This design was run with a modified .lib file in place of the original IHP SG13G2 PDK's. Gate delays, capacitances and power were changed (see the excerpt below), so these are not the results of the original IHP SG13G2. The PDK's .lef, .gds and wire RC files are unchanged.

### src/rtl/axi4_wr_arbiter.sv
// rtl/axi4_wr_arbiter.sv - two-master round-robin arbiter for the AXI4 write path
module axi4_wr_arbiter #(
    parameter int ADDR_W = 16,
    parameter int DATA_W = 32,
    parameter int LEN_W  = 8,
    parameter int SIZE_W = 3
) (
    input  logic                ACLK,
    input  logic                ARESET,
    input  logic [1:0]          M_AWVALID,
    output logic [1:0]          M_AWREADY,
    input  logic [2*ADDR_W-1:0] M_AWADDR,
    input  logic [2*LEN_W-1:0]  M_AWLEN,
    input  logic [2*SIZE_W-1:0] M_AWSIZE,
    input  logic [1:0]          M_WVALID,
    output logic [1:0]          M_WREADY,
    input  logic [2*DATA_W-1:0] M_WDATA,
    input  logic [1:0]          M_WLAST,
    output logic [1:0]          M_BVALID,
    input  logic [1:0]          M_BREADY,
    output logic [3:0]          M_BRESP,
    output logic                S_AWVALID,
    input  logic                S_AWREADY,
    output logic [ADDR_W-1:0]   S_AWADDR,
    output logic [LEN_W-1:0]    S_AWLEN,
    output logic [SIZE_W-1:0]   S_AWSIZE,
    output logic                S_WVALID,
    input  logic                S_WREADY,
    output logic [DATA_W-1:0]   S_WDATA,
    output logic                S_WLAST,
    input  logic                S_BVALID,
    output logic                S_BREADY,
    input  logic [1:0]          S_BRESP
);

    typedef enum logic [1:0] {IDLE, ADDR, DATA, RESP} state_t;

    state_t state_q, state_d;
    logic   grant_q, grant_d;
    logic   last_grant_q, last_grant_d;

    // Next-state: pick a master in IDLE, then walk AW -> W -> B for that one burst
    always_comb begin
        state_d      = state_q;
        grant_d      = grant_q;
        last_grant_d = last_grant_q;
        case (state_q)
            IDLE: begin
                if (M_AWVALID != 2'b00) begin
                    // A tie goes to whoever was not served last; otherwise the lone requester
                    grant_d = (M_AWVALID == 2'b11) ? ~last_grant_q : M_AWVALID[1];
                    state_d = ADDR;
                end
            end
            ADDR: begin
                if (S_AWVALID && S_AWREADY) state_d = DATA;
            end
            DATA: begin
                // The master's WLAST closes the data phase; beats are not counted
                if (S_WVALID && S_WREADY && S_WLAST) state_d = RESP;
            end
            RESP: begin
                if (S_BVALID && S_BREADY) begin
                    last_grant_d = grant_q;
                    state_d      = IDLE;
                end
            end
            default: state_d = IDLE;
        endcase
    end

    // State registers; reset leaves master 0 as the winner of the first tie
    always_ff @(posedge ACLK or posedge ARESET) begin
        if (ARESET) begin
            state_q      <= IDLE;
            grant_q      <= 1'b0;
            last_grant_q <= 1'b1;
        end else begin
            state_q      <= state_d;
            grant_q      <= grant_d;
            last_grant_q <= last_grant_d;
        end
    end

    // Channel routing: only the channel of the current phase passes, all else is held at 0
    always_comb begin
        S_AWVALID = 1'b0;
        S_AWADDR  = '0;
        S_AWLEN   = '0;
        S_AWSIZE  = '0;
        S_WVALID  = 1'b0;
        S_WDATA   = '0;
        S_WLAST   = 1'b0;
        S_BREADY  = 1'b0;
        M_AWREADY = 2'b00;
        M_WREADY  = 2'b00;
        M_BVALID  = 2'b00;
        M_BRESP   = 4'b0000;
        case (state_q)
            ADDR: begin
                S_AWVALID = M_AWVALID[grant_q];
                S_AWADDR  = grant_q ? M_AWADDR[2*ADDR_W-1:ADDR_W] : M_AWADDR[ADDR_W-1:0];
                S_AWLEN   = grant_q ? M_AWLEN[2*LEN_W-1:LEN_W]    : M_AWLEN[LEN_W-1:0];
                S_AWSIZE  = grant_q ? M_AWSIZE[2*SIZE_W-1:SIZE_W] : M_AWSIZE[SIZE_W-1:0];
                M_AWREADY[grant_q] = S_AWREADY;
            end
            DATA: begin
                S_WVALID = M_WVALID[grant_q];
                S_WDATA  = grant_q ? M_WDATA[2*DATA_W-1:DATA_W] : M_WDATA[DATA_W-1:0];
                S_WLAST  = M_WLAST[grant_q];
                M_WREADY[grant_q] = S_WREADY;
            end
            RESP: begin
                M_BVALID[grant_q] = S_BVALID;
                M_BRESP           = {S_BRESP, S_BRESP};
                S_BREADY          = M_BREADY[grant_q];
            end
            default: ;
        endcase
    end

endmodule
### config.mk
export PLATFORM = ihp-sg13g2
export DESIGN_NAME = axi4_wr_arbiter
export DESIGN_NICKNAME = d
export VERILOG_FILES = /design/src/rtl/axi4_wr_arbiter.sv
export SDC_FILE = /design/constraint.sdc
export NUM_CORES = 1
export LEC_CHECK = 0
export BUFFER_PORTS_ARGS = -buffer_cell sg13g2_buf_4
export CAP_MARGIN = 20
export CORE_MARGIN = 20
export CORE_UTILIZATION = 34
export CTS_BUF_LIST = sg13g2_buf_16
export CTS_CLUSTER_DIAMETER = 30
export CTS_CLUSTER_SIZE = 4
export DETAILED_ROUTE_END_ITERATION = 8
export LIB_FILES = /design/modified/sg13g2_stdcell_typ_1p20V_25C.lib
export PLACE_DENSITY = 0.91
export SLEW_MARGIN = 20
export SYNTH_ARGS = -nofsm -noshare
export SYNTH_HDL_FRONTEND = slang
export SYNTH_SLANG_ARGS = --single-unit
### constraint.sdc
create_clock -name ACLK -period 0.9 [get_ports ACLK]
set_input_delay 0.135 -clock ACLK [delete_from_list [all_inputs] [get_ports ACLK]]
set_output_delay 0.135 -clock ACLK [all_outputs]
set_load 0.005 [all_outputs]
### ihp-sg13g2_excerpts/config.mk
# Some lines of ihp-sg13g2/config.mk
# A value set with ?= is a default, which the design's own settings replace.
export DONT_USE_CELLS += \
sg13g2_lgcp_1 \
sg13g2_sighold \
sg13g2_slgcp_1 \
sg13g2_dfrbp_2
export CORE_MARGIN ?= 17.5
export PLACE_DENSITY ?= 0.65
export MIN_ROUTING_LAYER    ?= Metal2
export MAX_ROUTING_LAYER    ?= Metal5
### ihp-sg13g2_excerpts/tech.lef
# Some lines of ihp-sg13g2/lef/sg13g2_tech.lef
LAYER Metal1
  TYPE ROUTING ;
  DIRECTION HORIZONTAL ;
  PITCH 0.42 ;
  WIDTH 0.16 ;
END Metal1
LAYER Metal2
  TYPE ROUTING ;
  DIRECTION VERTICAL ;
  PITCH 0.48 ;
  WIDTH 0.20 ;
END Metal2
LAYER Metal3
  TYPE ROUTING ;
  DIRECTION HORIZONTAL ;
  PITCH 0.42 ;
  WIDTH 0.20 ;
END Metal3
LAYER Metal4
  TYPE ROUTING ;
  DIRECTION VERTICAL ;
  PITCH 0.48 ;
  WIDTH 0.20 ;
END Metal4
LAYER Metal5
  TYPE ROUTING ;
  DIRECTION HORIZONTAL ;
  PITCH 0.42 ;
  WIDTH 0.20 ;
END Metal5
# Some lines of ihp-sg13g2/lef/sg13g2_stdcell.lef
SITE CoreSite
  CLASS CORE ;
  SIZE 0.48 BY 3.78 ;
END CoreSite
### ihp-sg13g2_excerpts/setRC.tcl
# Some lines of ihp-sg13g2/setRC.tcl
# kohm/um and pF/um, for estimates until the routed wires are extracted.
set_layer_rc -layer Metal2 -resistance 2.53519E-03 -capacitance 1.69121E-04
set_layer_rc -layer Metal3 -resistance 1.54329E-03 -capacitance 1.82832E-04
set_layer_rc -layer Metal4 -resistance 6.31424E-04 -capacitance 1.66454E-04
set_layer_rc -layer Metal5 -resistance 6.84051E-04 -capacitance 8.57431E-05
set_wire_rc -signal -resistance 2.07259E-03 -capacitance 1.73072E-04
set_wire_rc -clock -resistance 2.48603E-03 -capacitance 1.44812E-04
### ihp-sg13g2_excerpts/modified/cells.lib
/* modified .lib (not the original values) */
/* Excerpt of the modified library that the flow read. It holds, for a selection of cell families,
   the type with the most instances after synthesis (run 1). Some cells of the worst setup path
   after synthesis (run 1) are included. Some of that path's arcs have their delay table, with only
   the index points near the path's slews and loads. Where several tables fit an arc's edges, the
   slowest sets its delay; tables that set no delay on this path are left out. The other tables are
   samples, cut to their first index points. Everything else is left out. */
/* /design/modified/sg13g2_stdcell_typ_1p20V_25C.lib (modified) */
library (sg13g2_stdcell_typ_1p20V_25C) {
  delay_model : table_lookup;
  capacitive_load_unit (1,pf);
  leakage_power_unit : "1pW";
  time_unit : "1ns";
  voltage_unit : "1V";
  nom_voltage : 1.2;
  power_lut_template (POWER_7x7ds1) {
    variable_1 : input_transition_time;
    variable_2 : total_output_net_capacitance;
  }
  lu_table_template (TIMING_DELAY_7x7ds1) {
    variable_1 : input_net_transition;
    variable_2 : total_output_net_capacitance;
  }
  power_lut_template (passive_POWER_7x1ds1) {
    variable_1 : input_transition_time;
  }
  cell (sg13g2_a21oi_1) {
    area : 9.072;
    cell_leakage_power : 67.5414;
    pin (Y) {
      direction : "output";
      function : "!((A1*A2)+B1)";
      timing () {
        related_pin : "A1";
        timing_sense : negative_unate;
        timing_type : combinational;
        cell_rise (TIMING_DELAY_7x7ds1) {
          index_1 ("0.0186, 0.0966, 0.174");
          index_2 ("0.001, 0.0234");
          values ( \
            "0.0342444, 0.130453", \
            "0.0530329, 0.154148", \
            "0.0633177, 0.17407" \
          );
        }
      }
      internal_power () {
        related_pin : "B1";
        rise_power (POWER_7x7ds1) {
          index_1 ("0.0186, 0.0966, 0.174");
          index_2 ("0.001, 0.0234, 0.039");
          values ( \
            "0.00233707, 0.00280336, 0.00276035", \
            "0.00227512, 0.00254401, 0.00259406", \
            "0.0024356, 0.00246423, 0.00252624" \
          );
        }
      }
    }
    pin (A1) {
      direction : "input";
      capacitance : 0.00256183;
      rise_capacitance : 0.00253803;
      fall_capacitance : 0.00258563;
    }
    pin (A2) {
      direction : "input";
      capacitance : 0.00259207;
      rise_capacitance : 0.00263145;
      fall_capacitance : 0.00255269;
    }
    pin (B1) {
      direction : "input";
      capacitance : 0.00244655;
      rise_capacitance : 0.00250648;
      fall_capacitance : 0.00238662;
    }
  }
  cell (sg13g2_and2_1) {
    area : 9.072;
    cell_leakage_power : 115.592;
    pin (X) {
      direction : "output";
      function : "(A*B)";
    }
    pin (A) {
      direction : "input";
      capacitance : 0.00223745;
      rise_capacitance : 0.00223905;
      fall_capacitance : 0.00223585;
    }
    pin (B) {
      direction : "input";
      capacitance : 0.00223179;
      rise_capacitance : 0.00227876;
      fall_capacitance : 0.00218481;
    }
  }
  cell (sg13g2_and4_1) {
    area : 14.5152;
    pin (X) {
      direction : "output";
      function : "(A*B*C*D)";
      timing () {
        related_pin : "D";
        timing_sense : positive_unate;
        timing_type : combinational;
        cell_fall (TIMING_DELAY_7x7ds1) {
          index_1 ("0.0186, 0.0966");
          index_2 ("0.001, 0.0234");
          values ( \
            "0.0543693, 0.0973944", \
            "0.0831082, 0.126487" \
          );
        }
      }
    }
    pin (A) {
      direction : "input";
      capacitance : 0.0020854;
      rise_capacitance : 0.00207363;
      fall_capacitance : 0.00209716;
    }
    pin (B) {
      direction : "input";
      capacitance : 0.0021963;
      rise_capacitance : 0.00222663;
      fall_capacitance : 0.00216595;
    }
    pin (C) {
      direction : "input";
      capacitance : 0.00219225;
      rise_capacitance : 0.00223077;
      fall_capacitance : 0.00215372;
    }
    pin (D) {
      direction : "input";
      capacitance : 0.00219925;
      rise_capacitance : 0.00224609;
      fall_capacitance : 0.00215241;
    }
  }
  cell (sg13g2_buf_1) {
    area : 7.2576;
    cell_leakage_power : 100.388;
    pin (X) {
      direction : "output";
      function : "A";
    }
    pin (A) {
      direction : "input";
      capacitance : 0.00210495;
      rise_capacitance : 0.00213224;
      fall_capacitance : 0.00207767;
    }
  }
  cell (sg13g2_buf_16) {
    area : 45.36;
    pin (X) {
      direction : "output";
      function : "A";
      timing () {
        related_pin : "A";
        timing_sense : positive_unate;
        timing_type : combinational;
        cell_rise (TIMING_DELAY_7x7ds1) {
          index_1 ("0.0186, 0.0966");
          index_2 ("0.001, 0.3744");
          values ( \
            "0.0307833, 0.0714681", \
            "0.0514855, 0.0928268" \
          );
        }
      }
    }
    pin (A) {
      direction : "input";
      capacitance : 0.0158564;
      rise_capacitance : 0.0161223;
      fall_capacitance : 0.0155905;
    }
  }
  cell (sg13g2_dfrbpq_1) {
    area : 48.9888;
    cell_leakage_power : 484.99;
    pin (Q) {
      direction : "output";
      function : "IQ";
      timing () {
        related_pin : "CLK";
        timing_sense : non_unate;
        timing_type : rising_edge;
        cell_rise (TIMING_DELAY_7x7ds1) {
          index_1 ("0.0186, 0.0966, 0.174");
          index_2 ("0.001, 0.0234");
          values ( \
            "0.156312, 0.221556", \
            "0.193883, 0.259702", \
            "0.219552, 0.28525" \
          );
        }
      }
    }
    pin (CLK) {
      direction : "input";
      capacitance : 0.00240962;
      rise_capacitance : 0.00258333;
      fall_capacitance : 0.00220696;
      internal_power () {
        rise_power (passive_POWER_7x1ds1) {
          index_1 ("0.0186, 0.0966, 0.174");
          values ( \
            "0.00740136, 0.00714254, 0.00716022" \
          );
        }
      }
    }
    pin (D) {
      direction : "input";
      capacitance : 0.00123507;
      rise_capacitance : 0.00122629;
      fall_capacitance : 0.00124386;
    }
    pin (RESET_B) {
      direction : "input";
      capacitance : 0.00442539;
      rise_capacitance : 0.00443403;
      fall_capacitance : 0.00441819;
    }
    ff (IQ,IQN) {
      clear : "RESET_B'";
      clocked_on : "CLK";
      next_state : "D";
    }
  }
  cell (sg13g2_inv_1) {
    area : 5.4432;
    cell_leakage_power : 30.2415;
    pin (Y) {
      direction : "output";
      function : "!(A)";
      timing () {
        related_pin : "A";
        timing_sense : negative_unate;
        timing_type : combinational;
        cell_rise (TIMING_DELAY_7x7ds1) {
          index_1 ("0.0186, 0.0966, 0.174");
          index_2 ("0.001, 0.0234, 0.039");
          values ( \
            "0.0146009, 0.0602768, 0.0909773", \
            "0.0282817, 0.0904391, 0.122363", \
            "0.0351161, 0.114331, 0.149978" \
          );
        }
      }
    }
    pin (A) {
      direction : "input";
      capacitance : 0.00352696;
      rise_capacitance : 0.00359062;
      fall_capacitance : 0.00346332;
    }
  }
  cell (sg13g2_mux2_1) {
    area : 18.144;
    cell_leakage_power : 135.486;
    pin (X) {
      direction : "output";
      function : "(!S*A0)+(S*A1)";
      timing () {
        related_pin : "S";
        timing_sense : negative_unate;
        timing_type : combinational;
        when : "(A0 * !A1)";
        cell_fall (TIMING_DELAY_7x7ds1) {
          index_1 ("0.0186, 0.0966");
          index_2 ("0.001, 0.0234");
          values ( \
            "0.142765, 0.210825", \
            "0.177152, 0.245137" \
          );
        }
      }
    }
    pin (A0) {
      direction : "input";
      capacitance : 0.00325324;
      rise_capacitance : 0.00330292;
      fall_capacitance : 0.00320355;
    }
    pin (A1) {
      direction : "input";
      capacitance : 0.00337499;
      rise_capacitance : 0.00342447;
      fall_capacitance : 0.00332551;
    }
    pin (S) {
      direction : "input";
      capacitance : 0.00590886;
      rise_capacitance : 0.00596301;
      fall_capacitance : 0.00585472;
    }
  }
  cell (sg13g2_nand2_1) {
    area : 7.2576;
    cell_leakage_power : 47.9349;
    pin (Y) {
      direction : "output";
      function : "!(A*B)";
      timing () {
        related_pin : "A";
        timing_sense : negative_unate;
        timing_type : combinational;
        cell_rise (TIMING_DELAY_7x7ds1) {
          index_1 ("0.0186, 0.0966, 0.174");
          index_2 ("0.001, 0.0234");
          values ( \
            "0.0131764, 0.050379", \
            "0.0253492, 0.0751175", \
            "0.031424, 0.0947186" \
          );
        }
      }
      internal_power () {
        related_pin : "B";
        rise_power (POWER_7x7ds1) {
          index_1 ("0.0186, 0.0966, 0.174");
          index_2 ("0.001, 0.0234, 0.039");
          values ( \
            "0.00157288, 0.00169185, 0.00167195", \
            "0.00144987, 0.00158208, 0.00158627", \
            "0.00154368, 0.00153236, 0.00156228" \
          );
        }
      }
    }
    pin (A) {
      direction : "input";
      capacitance : 0.00245304;
      rise_capacitance : 0.00248849;
      fall_capacitance : 0.00241759;
    }
    pin (B) {
      direction : "input";
      capacitance : 0.0025314;
      rise_capacitance : 0.00263163;
      fall_capacitance : 0.00243117;
    }
  }
  cell (sg13g2_nor3_1) {
    area : 9.072;
    cell_leakage_power : 49.4437;
    pin (Y) {
      direction : "output";
      function : "!(A+B+C)";
      timing () {
        related_pin : "A";
        timing_sense : negative_unate;
        timing_type : combinational;
        cell_rise (TIMING_DELAY_7x7ds1) {
          index_1 ("0.0186, 0.0966");
          index_2 ("0.001, 0.0234, 0.039");
          values ( \
            "0.052969, 0.190165, 0.284378", \
            "0.0706146, 0.209059, 0.303567" \
          );
        }
      }
    }
    pin (A) {
      direction : "input";
      capacitance : 0.00255933;
      rise_capacitance : 0.00252461;
      fall_capacitance : 0.00259405;
    }
    pin (B) {
      direction : "input";
      capacitance : 0.00256892;
      rise_capacitance : 0.00256075;
      fall_capacitance : 0.0025771;
    }
    pin (C) {
      direction : "input";
      capacitance : 0.00246395;
      rise_capacitance : 0.00252975;
      fall_capacitance : 0.00239814;
    }
  }
  cell (sg13g2_or3_1) {
    area : 12.7008;
    cell_leakage_power : 79.2499;
    pin (X) {
      direction : "output";
      function : "(A+B+C)";
      timing () {
        related_pin : "B";
        timing_sense : positive_unate;
        timing_type : combinational;
        cell_fall (TIMING_DELAY_7x7ds1) {
          index_1 ("0.0186, 0.0966, 0.174");
          index_2 ("0.001, 0.0234");
          values ( \
            "0.092237, 0.146228", \
            "0.112516, 0.166699", \
            "0.127562, 0.182884" \
          );
        }
      }
    }
    pin (A) {
      direction : "input";
      capacitance : 0.00215321;
      rise_capacitance : 0.00216199;
      fall_capacitance : 0.00214444;
    }
    pin (B) {
      direction : "input";
      capacitance : 0.00209793;
      rise_capacitance : 0.00212844;
      fall_capacitance : 0.00206743;
    }
    pin (C) {
      direction : "input";
      capacitance : 0.00199456;
      rise_capacitance : 0.00207449;
      fall_capacitance : 0.00191463;
    }
  }
}
The following results are with the modified .lib, not the original.
* Word-level counts from Yosys, hierarchy flattened *
Index checks and enable logic that the tools add are counted.

storage, ports and cells
  flip-flop bits (word level) = 4
  input bits = 133
  word-level logic and storage cells = 59

operators by class
  order comparisons = 2
  equality and inequality tests = 8
  mux-type cells = 32
  bitwise gates (word level) = 4
  reduce and logical (&&, ||, !) cells = 10

operator list
  operator                                                                      count
  32-bit 2-to-1 mux                                                             2
  16-bit 2-to-1 mux                                                             2
  8-bit 2-to-1 mux                                                              2
  1-bit 2-to-1 mux                                                              14
  2-bit 2-to-1 mux                                                              7
  2-bit inequality test, second input constant                                  4
  2-bit case mux with 4 select lines                                            1
  2-bit bitwise AND                                                             3
  2-bit == test, second input constant                                          3
  3-bit 2-to-1 mux                                                              2
  1-bit logical AND                                                             5
  4-bit 2-to-1 mux                                                              1
  2-bit AND reduction                                                           2
  4-bit AND reduction                                                           1
  2-bit by 1-bit == test with 1-bit output, second input constant               1
  2-bit zero test                                                               1
  1-bit by 2-bit less-than comparator with 1-bit output, second input constant  1
  2-bit nonzero test                                                            1
  1-bit demux with 1-bit select                                                 1
  1-bit >= comparator, second input constant                                    1
  1-bit NOT                                                                     1

* Logic depth before layout (Yosys ltp) *
Gate-level depths: netlist (run 1).

  word-level depth = 7
  gate-level depth with buffers = 6

* Least setup slack after synthesis (run 1) *
No wires, ideal clock.

  kind = register to register
  start point = register grant_q
  end point = register state_q[0]
  setup time = 118 ps
  arrival time = 548 ps
  required time = 782 ps
  setup slack = 234 ps
  cell stages (with the launch flop) = 5
  cell sequence = dfrbpq_1 -> buf_16 -> mux2_1 -> and4_1 -> or3_1

on the way
  longest elaborated chain between the ends = 7
  elaborated cells between the ends (all ways) = 20

ends and longest elaborated chain
  item                                                 line  source
  from (decl)                                          39    logic grant_q, grant_d;
  from (signal assigned)                               80    grant_q <= grant_d;
  1-bit 2-to-1 mux (implied by the code) (2 in a row)  108   S_WVALID = M_WVALID[grant_q];
  1-bit 2-to-1 mux                                     99    case (state_q)
  1-bit logical AND (2 in a row)                       60    if (S_WVALID && S_WREADY && S_WLAST) state_d = RESP;
  2-bit inequality test (no source line)               --
  4-bit AND reduction (no source line) (*)             --
  to (signal assigned)                                 79    state_q <= state_d;
  to (decl)                                            38    state_t state_q, state_d;

Every way passes the cells marked *; elsewhere a longest branch is shown, timed or not. The select of a mux whose other input is x is not followed.
A chain may end at the register's enable or synchronous reset.

* Worst setup path in the final report (run 1) *
  start point = register grant_q
  end point = output port S_WDATA[10]

on the way
  longest elaborated chain between the ends = 2

ends and longest elaborated chain
  item               line  source
  32-bit 2-to-1 mux  109   S_WDATA = grant_q ? M_WDATA[2*DATA_W-1:DATA_W] : M_WDATA[DATA_W-1:0];
  32-bit 2-to-1 mux  99
  to (decl)          29    output logic [DATA_W-1:0] S_WDATA,

Every way passes these cells.

* Use of the excerpt's cells after synthesis (run 1) *
instances and area
  cell type                     count  area (um2)
  nand2_1                       122    885.4
  a21oi_1                       63     571.5
  buf_1                         22     159.7
  and2_1                        8      72.6
  inv_1                         6      32.7
  dfrbpq_1                      4      196.0
  nor3_1                        4      36.3
  mux2_1                        3      54.4
  buf_16                        2      90.7
  and4_1                        1      14.5
  or3_1                         1      12.7
  types not in the excerpt (8)  15     148.7
  all cells                     251    2275.2

* Worst setup path after synthesis (run 1), arc by arc *
No wires, ideal clock.

start of the path
  kind = register to register
  launch clock arrival = 0.0000 ns

arc by arc
  cell type  timing arc  edges       input transition (ns)  fanout  load (pF)  arc delay (ns)
  dfrbpq_1   CLK->Q      rise->rise  0.0000                 1       0.0161     0.1913
  buf_16     A->X        rise->rise  0.0752                 4       0.0340     0.0494
  mux2_1     S->X        rise->fall  0.0138                 2       0.0043     0.1508
  and4_1     D->X        fall->fall  0.0397                 1       0.0021     0.0642
  or3_1      B->X        fall->fall  0.0158                 1       0.0012     0.0921

at the end point
  arrival time = 0.5478 ns
  required time = 0.7819 ns
  setup slack = 0.2340 ns

The following results are with the modified .lib, not the original.
==> impl_metrics.ini, run 1 <==
[critical_path]
cp-start-kind = flip-flop
path_max_fanout = 8
crit_arrival_ps = 710
critPathRequiredTime_ps = 760
crit_start = grant_q
cp-end-kind = primary output
timing.rr.start = grant_q
criticalPathCategory = reg2out

[clock_network]
clkSinkCount = 4
ctsHoldBuffers = 0
cts_setup_buffers = 0
htreeDepth = 1
numCtsBuffers = 3
cts-root-buf = buf_16
post_cts_resized = 0
clk_pin_slew_ps = 10
worstSkewPairLatency_ps = 60
cts_tree = done
cts_max_path_buffers = 2

[sta]
slew_viol_final = 0
fmax_mhz = 1188
slew_headroom_pct = 95.27
finalHoldViolCount = 0
tightest_slew_ps = 118.7
finalCritPeriodShare_pct = 93.55
tns_ps = 0
skew_ps = 0.8682
rsz0062_at_grt = false
drv_fanout = 0
period_needed_ps = 842.0
worst_slack_ps = 58.02
finalSetupViolCount = 0

[drt]
post_drt_via_cell_ratio = 5.367
ant_nets = 0
drt_iter0_drc = 156
wire_per_inst_microns = 29.28
vias = 2528
wirelength_microns = 13790
first_pass_iters = 4
post-route-drc-count = 0

[final_layout]
regArea_sq_um = 197.8
drive_gt1_share_pct = 45.22
final_common_cell = buf_4
mostFrequentLayoutCells = buf_4, nand2_1, a21oi_1
final_area_sq_um = 5405
n_fill_cell = 241
layout.cells.non_filler = 471
nets = 606
multi_input_area_sq_um = 1796
num_antenna_cells = 0
synthToLayoutAreaGrowth_pct = 137.6

[placed_design]
gp_congestion = 0.6530
place_inst = 468
dp_hpwl_microns = 12390
io_buffer_count = 205
pre_cts_slack_ps = 99.59
dpl-instance-area_sq_um = 5267

[logic_synthesis]
synth_fp_nets = 384
yosys_warnings = 1
ys_types = 19
avgSynthCellArea_sq_um = 9.065
ys_seq_area_share_pct = 8.613
yosys_register_bits = 4
synth_cells = 251
mappedNetlistArea_sq_um = 2275

[grt]
grt_pass1_wl_microns = 19230
antenna_found_initial = 0
grt_max_degree = 9
grt_overflow = 0
grt_use_total_pct = 12.47
grt_pass1_vias = 2381

[min_path]
hp-class = in2reg
hp-start = M_AWVALID[0]

[floorplanning]
initial_utilization_pct = 36.88
die_area_sq_um = 14840
fp.coreArea_sq_um = 6169
taps = 0
die_h_microns = 121.8
io_pins = 206
core.rowCount = 20
fp.dieW_microns = 121.8

[run_status]
status = completed

[power_and_ir_drop]
pwr-share-clk_pct = 11.1
finalPower_mw = 3.857
p_sw_share_pct = 49.14
p_int_mw = 1.961
powerDensity_nw_per_um2 = 713.5
p_comb_share_pct = 81.0
max-vdd-ir-drop_v = 0.005335
switchingPower_mw = 1.895
pwr-share-seq_pct = 7.9
power_leakage_nw = 100.2

[job]
drv_cap = 0
critical path, stage by stage, from the launching register on:
cell and delay, ps:
dfrbpq_2 230, buf_1 70, buf_2 70, buf_2 50, buf_1 80, nand2_1 30, a21oi_1 70, buf_4 60
layer usage:
| metal | GRT usage (%) | up-vias | routed length [microns] |
|---|---|---|---|
| Metal5 | 0 | - | 0 |
| Metal4 | 0 | 0 | 789 |
| Metal3 | 18.92 | 121 | 6191 |
| Metal2 | 32.60 | 1154 | 6812 |
| Metal1 | - | 1253 | - |
final timing paths:
check / end / slack (ps) / cells after the start
setup / recovery: S_WDATA[10] / 60 / 7
hold / removal: grant_q / 200 / 2
setup reg to reg: state_q[1] / 160 / 4
hold reg to reg: last_grant_q / 330 / 2
max in group asynchronous: grant_q / 580 / 2
min in group asynchronous: state_q[0] / 300 / 2
cell usage after synthesis:
| cell type | count | area share (%) |
|---|---|---|
| nand4_1 | 1 | 0.48 |
| inv_1 | 6 | 1.4 |
| nand2_1 | 122 | 39 |
| mux2_2 | 1 | 0.88 |
| a221oi_1 | 1 | 0.64 |
| nor2b_1 | 3 | 1.2 |
| nand2b_1 | 2 | 0.80 |
| buf_1 | 22 | 7.0 |
| mux2_1 | 3 | 2.4 |
| buf_16 | 2 | 4.0 |
| dfrbpq_1 | 4 | 8.6 |
| or3_1 | 1 | 0.56 |
| nor3_1 | 4 | 1.6 |
| a22oi_1 | 1 | 0.48 |
| and4_1 | 1 | 0.64 |
| a21oi_1 | 63 | 25 |
| nor2_1 | 4 | 1.3 |
| and2_1 | 8 | 3.2 |
| nand3_1 | 2 | 0.80 |
cell type report:
type / count / area share [%]
Clock buffer: 3 / 2.518
Inverter: 6 / 0.6042
Multi-Input combinational cell: 217 / 33.23
Sequential cell: 4 / 3.659
Timing Repair Buffer: 241 / 59.99
per-stage QoR:
stage	util (%)	hold slack [ps]
after floorplan	-	200.1
after global placement	85.38	258.5
after detailed placement	85.38	257.4
after CTS	87.59	202.6
after global routing	87.62	209.3
final	87.62	203.8
power by group through the flow:
stage | combinational, mW | sequential (mW) | clock, mW
after floorplan | 1.48 | 0.274 | 0
after global placement | 2.95 | 0.288 | 0
after detailed placement | 3.06 | 0.301 | 0
after CTS | 3.11 | 0.304 | 0.428
after global routing | 3.42 | 0.315 | 0.433
final | 3.12 | 0.305 | 0.427
kinds of logic after synthesis:
group / share of synthesized area, %
and+or+nand+nor: 49.44
AOI/OAI and AO/OA: 26.23
buffers and inverters: 12.44
muxes: 3.270
DFF: 8.613
state kept, by name, summed over array words and instances (netlist names):
signal / flops
grant_q: 1
last_grant_q: 1
state_q: 2
(Power assumes the default switching activity.)
==> run 2, diff against run 1 <==
- RECOVER_POWER: not set -> 50
- clock period: 0.9 -> 0.8 ns (I/O delays scaled with it)
The following results are with the modified .lib, not the original.
==> impl_metrics.ini, run 2 (synthesis gave the netlist of run 1 again) <==
[run_status]
status = completed

[floorplanning]
core.rowCount = 20
io_pins = 206
die_h_microns = 121.8
fp.coreArea_sq_um = 6169
die_area_sq_um = 14840
initial_utilization_pct = 36.88
taps = 0
fp.dieW_microns = 121.8

[clock_network]
htreeDepth = 1
worstSkewPairLatency_ps = 60
numCtsBuffers = 3
cts-root-buf = buf_16
clk_pin_slew_ps = 10
cts_tree = done
cts_setup_buffers = 0
clkSinkCount = 4
ctsHoldBuffers = 0
cts_max_path_buffers = 2

[sta]
slew_viol_final = 0
rsz0062_at_grt = false
drv_fanout = 0
tightest_slew_ps = 116.9
finalCritPeriodShare_pct = 96.51
hold_ws_ps = 184.3
slew_headroom_pct = 95.34
tns_ps = 0
skew_ps = 1.218
finalSetupViolCount = 0
worst_slack_ps = 27.90
fmax_mhz = 1295
finalHoldViolCount = 0
period_needed_ps = 772.1

[final_layout]
final_common_cell = buf_4
num_antenna_cells = 0
n_fill_cell = 234
largest_reg_flops = 2
largest-register = state_q
layout.cells.non_filler = 471
reg.largest.list = state_q: 2 flops, grant_q: 1 flops, last_grant_q: 1 flops
regArea_sq_um = 196.0
final_util_pct = 88.68
drive_gt1_share_pct = 44.59
nets = 606
final_area_sq_um = 5470
synthToLayoutAreaGrowth_pct = 140.4
mostFrequentLayoutCells = buf_4, nand2_1, a21oi_1
multi_input_area_sq_um = 1807

[critical_path]
crit_start = grant_q
path_max_fanout = 8
critPathRequiredTime_ps = 680
timing.rr.start = grant_q
crit_arrival_ps = 650
cp-start-kind = flip-flop
reg2reg_slack_ps = 50
cp-end-kind = primary output
r2r_cells = 4
r2r-end = state_q[0]
criticalPathCategory = reg2out
crit_end = S_AWVALID

[drt]
vias = 2492
post-route-drc-count = 0
wire_per_inst_microns = 29.34
ant_nets = 0
first_pass_iters = 5
post_drt_via_cell_ratio = 5.291
drt_iter0_drc = 114
wirelength_microns = 13820

[placed_design]
pre_cts_slack_ps = 1.360
gp_congestion = 0.6475
io_buffer_count = 205
dpl-instance-area_sq_um = 5307
dp_hpwl_microns = 12350
place_inst = 468

[power_and_ir_drop]
pwr-share-seq_pct = 7.1
powerDensity_nw_per_um2 = 806.2
max-vdd-ir-drop_v = 0.01025
power_leakage_nw = 97.07
p_int_mw = 2.262
p_sw_share_pct = 48.71
p_comb_share_pct = 82.0
finalPower_mw = 4.410
switchingPower_mw = 2.148
pwr-share-clk_pct = 10.9

[grt]
antenna_found_initial = 0
grt_pass1_wl_microns = 19530
grt_pass1_vias = 2438
grt_max_degree = 9
grt_overflow = 0
grt_use_total_pct = 12.57

[min_path]
hp-class = in2reg

[job]
drv_cap = 0
==> run 2: layer usage <==
metal   vias up  GRT usage (%)  routed length [microns]
Metal5        -              0                        1
Metal4        2         0.9434                      771
Metal3      106          18.60                     6035
Metal2     1130          32.53                     7013
Metal1     1254              -                        -
==> run 2: worst min path at each step <==
stage | startpoint | end | slack (ps) | cells after the start
after global routing | M_AWVALID[0] | grant_q | 190 | 2
after CTS | M_BREADY[0] | last_grant_q | 180 | 3
final | M_BREADY[0] | last_grant_q | 180 | 3
after floorplan | M_AWVALID[0] | grant_q | 190 | 1
after global placement | M_AWVALID[0] | grant_q | 230 | 2
after detailed placement | M_AWVALID[0] | grant_q | 230 | 2
==> run 2: what timing repair did <==
item	4_1_cts	5_1_grt
gates resized for setup	2	8
setup endpoints to repair	11	24
cloned	0	0
==> run 2: area by class of cell <==
class | instances | area share [%]
clock buffer | 3 | 2.488
sequential | 4 | 3.582
multi-input combinational | 217 | 33.03
inverter | 6 | 0.6965
timing repair buffer | 241 | 60.20
==> run 2: power by group through the flow <==
| stage | Combinational, mW | Clock (mW) | Sequential, mW |
|---|---|---|---|
| 2_1_floorplan | 1.66 | 0 | 0.308 |
| 3_3_place_gp | 3.43 | 0 | 0.304 |
| 6_report | 3.62 | 0.479 | 0.315 |
| 5_1_grt | 3.98 | 0.489 | 0.322 |
| 4_1_cts | 3.63 | 0.480 | 0.313 |
| 3_5_place_dp | 3.57 | 0 | 0.307 |
==> run 2: critical path, cell delays in order, from the launching register on <==
cell           delay [ps]
dfrbpq_1              180
buf_4                  70
mux2_1                190
nor2b_1                60
dlygate4sd1_1          90
==> run 3, diff against run 2 <==
- CORE_UTILIZATION: 34 -> 37
- MAX_ROUTING_LAYER: not set -> Metal4
- PLACE_DENSITY: 0.91 -> 0.95
- clock period: 0.8 -> 0.95 ns (I/O delays scaled with it)
The following results are with the modified .lib, not the original.
==> impl_metrics.ini, run 3 (synthesis gave the netlist of run 1 again) <==
[job]
drv_cap = 0

[placed_design]
io_buffer_count = 205
gp_congestion = 0.8392
place_inst = 465
dp_hpwl_microns = 12070

[power_and_ir_drop]
pwr-share-clk_pct = 11.4
power_leakage_nw = 86.77
switchingPower_mw = 1.803
p_int_mw = 1.808
powerDensity_nw_per_um2 = 669.8
p_sw_share_pct = 49.93
max-vdd-ir-drop_v = 0.006895
pwr-share-seq_pct = 7.7
p_comb_share_pct = 80.9

[sta]
finalSetupViolCount = 0
rsz0062_at_grt = false
period_needed_ps = 901.7
slew_viol_final = 0
fmax_mhz = 1109
tns_ps = 0
tightest_slew_ps = 137.4
finalCritPeriodShare_pct = 94.91
slew_headroom_pct = 94.52
skew_ps = 0.05310
drv_fanout = 0
finalHoldViolCount = 0

[critical_path]
critPathRequiredTime_ps = 810
critPathBufInv = 5
critical_path.cell_chain = buf_1, buf_1, buf_1, buf_1, nand2_1, a21oi_1, buf_4
cp_common_cell = buf_1
criticalPathCategory = reg2out
cp-start-kind = flip-flop
crit_start = grant_q
cp-end-kind = primary output
max_stage_delay_ps = 180
path_max_fanout = 8
crit_arrival_ps = 760
cp_slowest_cell = dfrbpq_1
crit_end = S_WDATA[2]
r2r-end = state_q[1]
r2r_cells = 5
reg2reg_slack_ps = 150
cpLargestDelayFamily = buffers and inverters
timing.rr.start = grant_q
cp_num_cells = 7

[min_path]
hp-start = M_AWVALID[0]
hp-class = in2reg

[run_status]
status = completed

[floorplanning]
taps = 0
die_h_microns = 118.4
fp.coreArea_sq_um = 5915
fp.dieW_microns = 118.4
io_pins = 206
die_area_sq_um = 14020
core.rowCount = 20
initial_utilization_pct = 38.47

[clock_network]
clkSinkCount = 4
post_cts_resized = 0
cts-root-buf = buf_16
worstSkewPairLatency_ps = 60
ctsHoldBuffers = 0
cts_setup_buffers = 0
clk_pin_slew_ps = 10
cts_tree = done
cts_max_path_buffers = 2
htreeDepth = 1
numCtsBuffers = 3

[final_layout]
layout.cells.non_filler = 468
drive_gt1_share_pct = 37.61
mostFrequentLayoutCells = buf_4, nand2_1, a21oi_1
regArea_sq_um = 196.0
final_util_pct = 91.14
n_fill_cell = 194
largest-register = state_q
largest_reg_flops = 2
reg.largest.list = state_q: 2 flops, grant_q: 1 flops, last_grant_q: 1 flops
synthToLayoutAreaGrowth_pct = 136.9
multi_input_area_sq_um = 1794
final_common_cell = buf_4
num_antenna_cells = 0
nets = 603

[drt]
wire_per_inst_microns = 30.45
vias = 2522
first_pass_iters = 4
ant_nets = 0
post_drt_via_cell_ratio = 5.389
wirelength_microns = 14250
post-route-drc-count = 0
drt_iter0_drc = 140

[grt]
grt_use_total_pct = 19.14
antenna_found_initial = 0
grt_pass1_vias = 2573
grt_overflow = 0
grt_max_degree = 9
grt_pass1_wl_microns = 20580
-- run 3: cell types whose count changed in the layout (fill, tap and decap cells not counted), sizes merged --
cell / previous run / this run
dlygate4sd2: 1 / 33
buf: 230 / 208
dlygate4sd1: 13 / 0
-- run 3: metrics by stage --
stage                     hold slack [ps]  total power [mW]  area (sq um)  setup WS [ps]
final                               194.1             3.611          5391          48.34
after global placement              253.3             3.054          5256          213.8
after floorplan                     207.6             1.657          2275          284.1
after CTS                           191.2             3.651          5392          76.48
after global routing                197.8             3.896          5391          5.301
after detailed placement            255.7             3.161          5256          161.3
-- run 3: final cells by class --
class	count	area share [%]
clock buffers	3	2.524
multi-input cells	217	33.29
repair buffers	238	59.95
inverters	6	0.6059
flip-flops and latches	4	3.635
-- run 3: power groups by stage --
stage / Sequential (mW) / Clock [mW] / Combinational, mW
CTS: 0.275 / 0.410 / 2.97
floorplan: 0.259 / 0 / 1.40
detailed placement: 0.276 / 0 / 2.89
finish: 0.277 / 0.411 / 2.92
global route: 0.282 / 0.422 / 3.19
global placement: 0.265 / 0 / 2.79
-- run 3: how the worst min path moves through the flow --
| stage | to | slack (ps) | depth (start not counted) |
|---|---|---|---|
| 2_1_floorplan | grant_q | 210 | 1 |
| 4_1_cts | grant_q | 190 | 2 |
| 3_5_place_dp | grant_q | 260 | 2 |
| 6_report | grant_q | 190 | 2 |
| 3_3_place_gp | grant_q | 250 | 2 |
| 5_1_grt | grant_q | 200 | 2 |
-- run 3: metal layers --
| metal | global-route usage (%) | wire length [microns] | vias up |
|---|---|---|---|
| Metal1 | - | - | 1252 |
| Metal2 | 35.00 | 7216 | 1156 |
| Metal3 | 20.35 | 6134 | 114 |
| Metal4 | 1.678 | 900 | 0 |
| Metal5 | - | 0 | - |
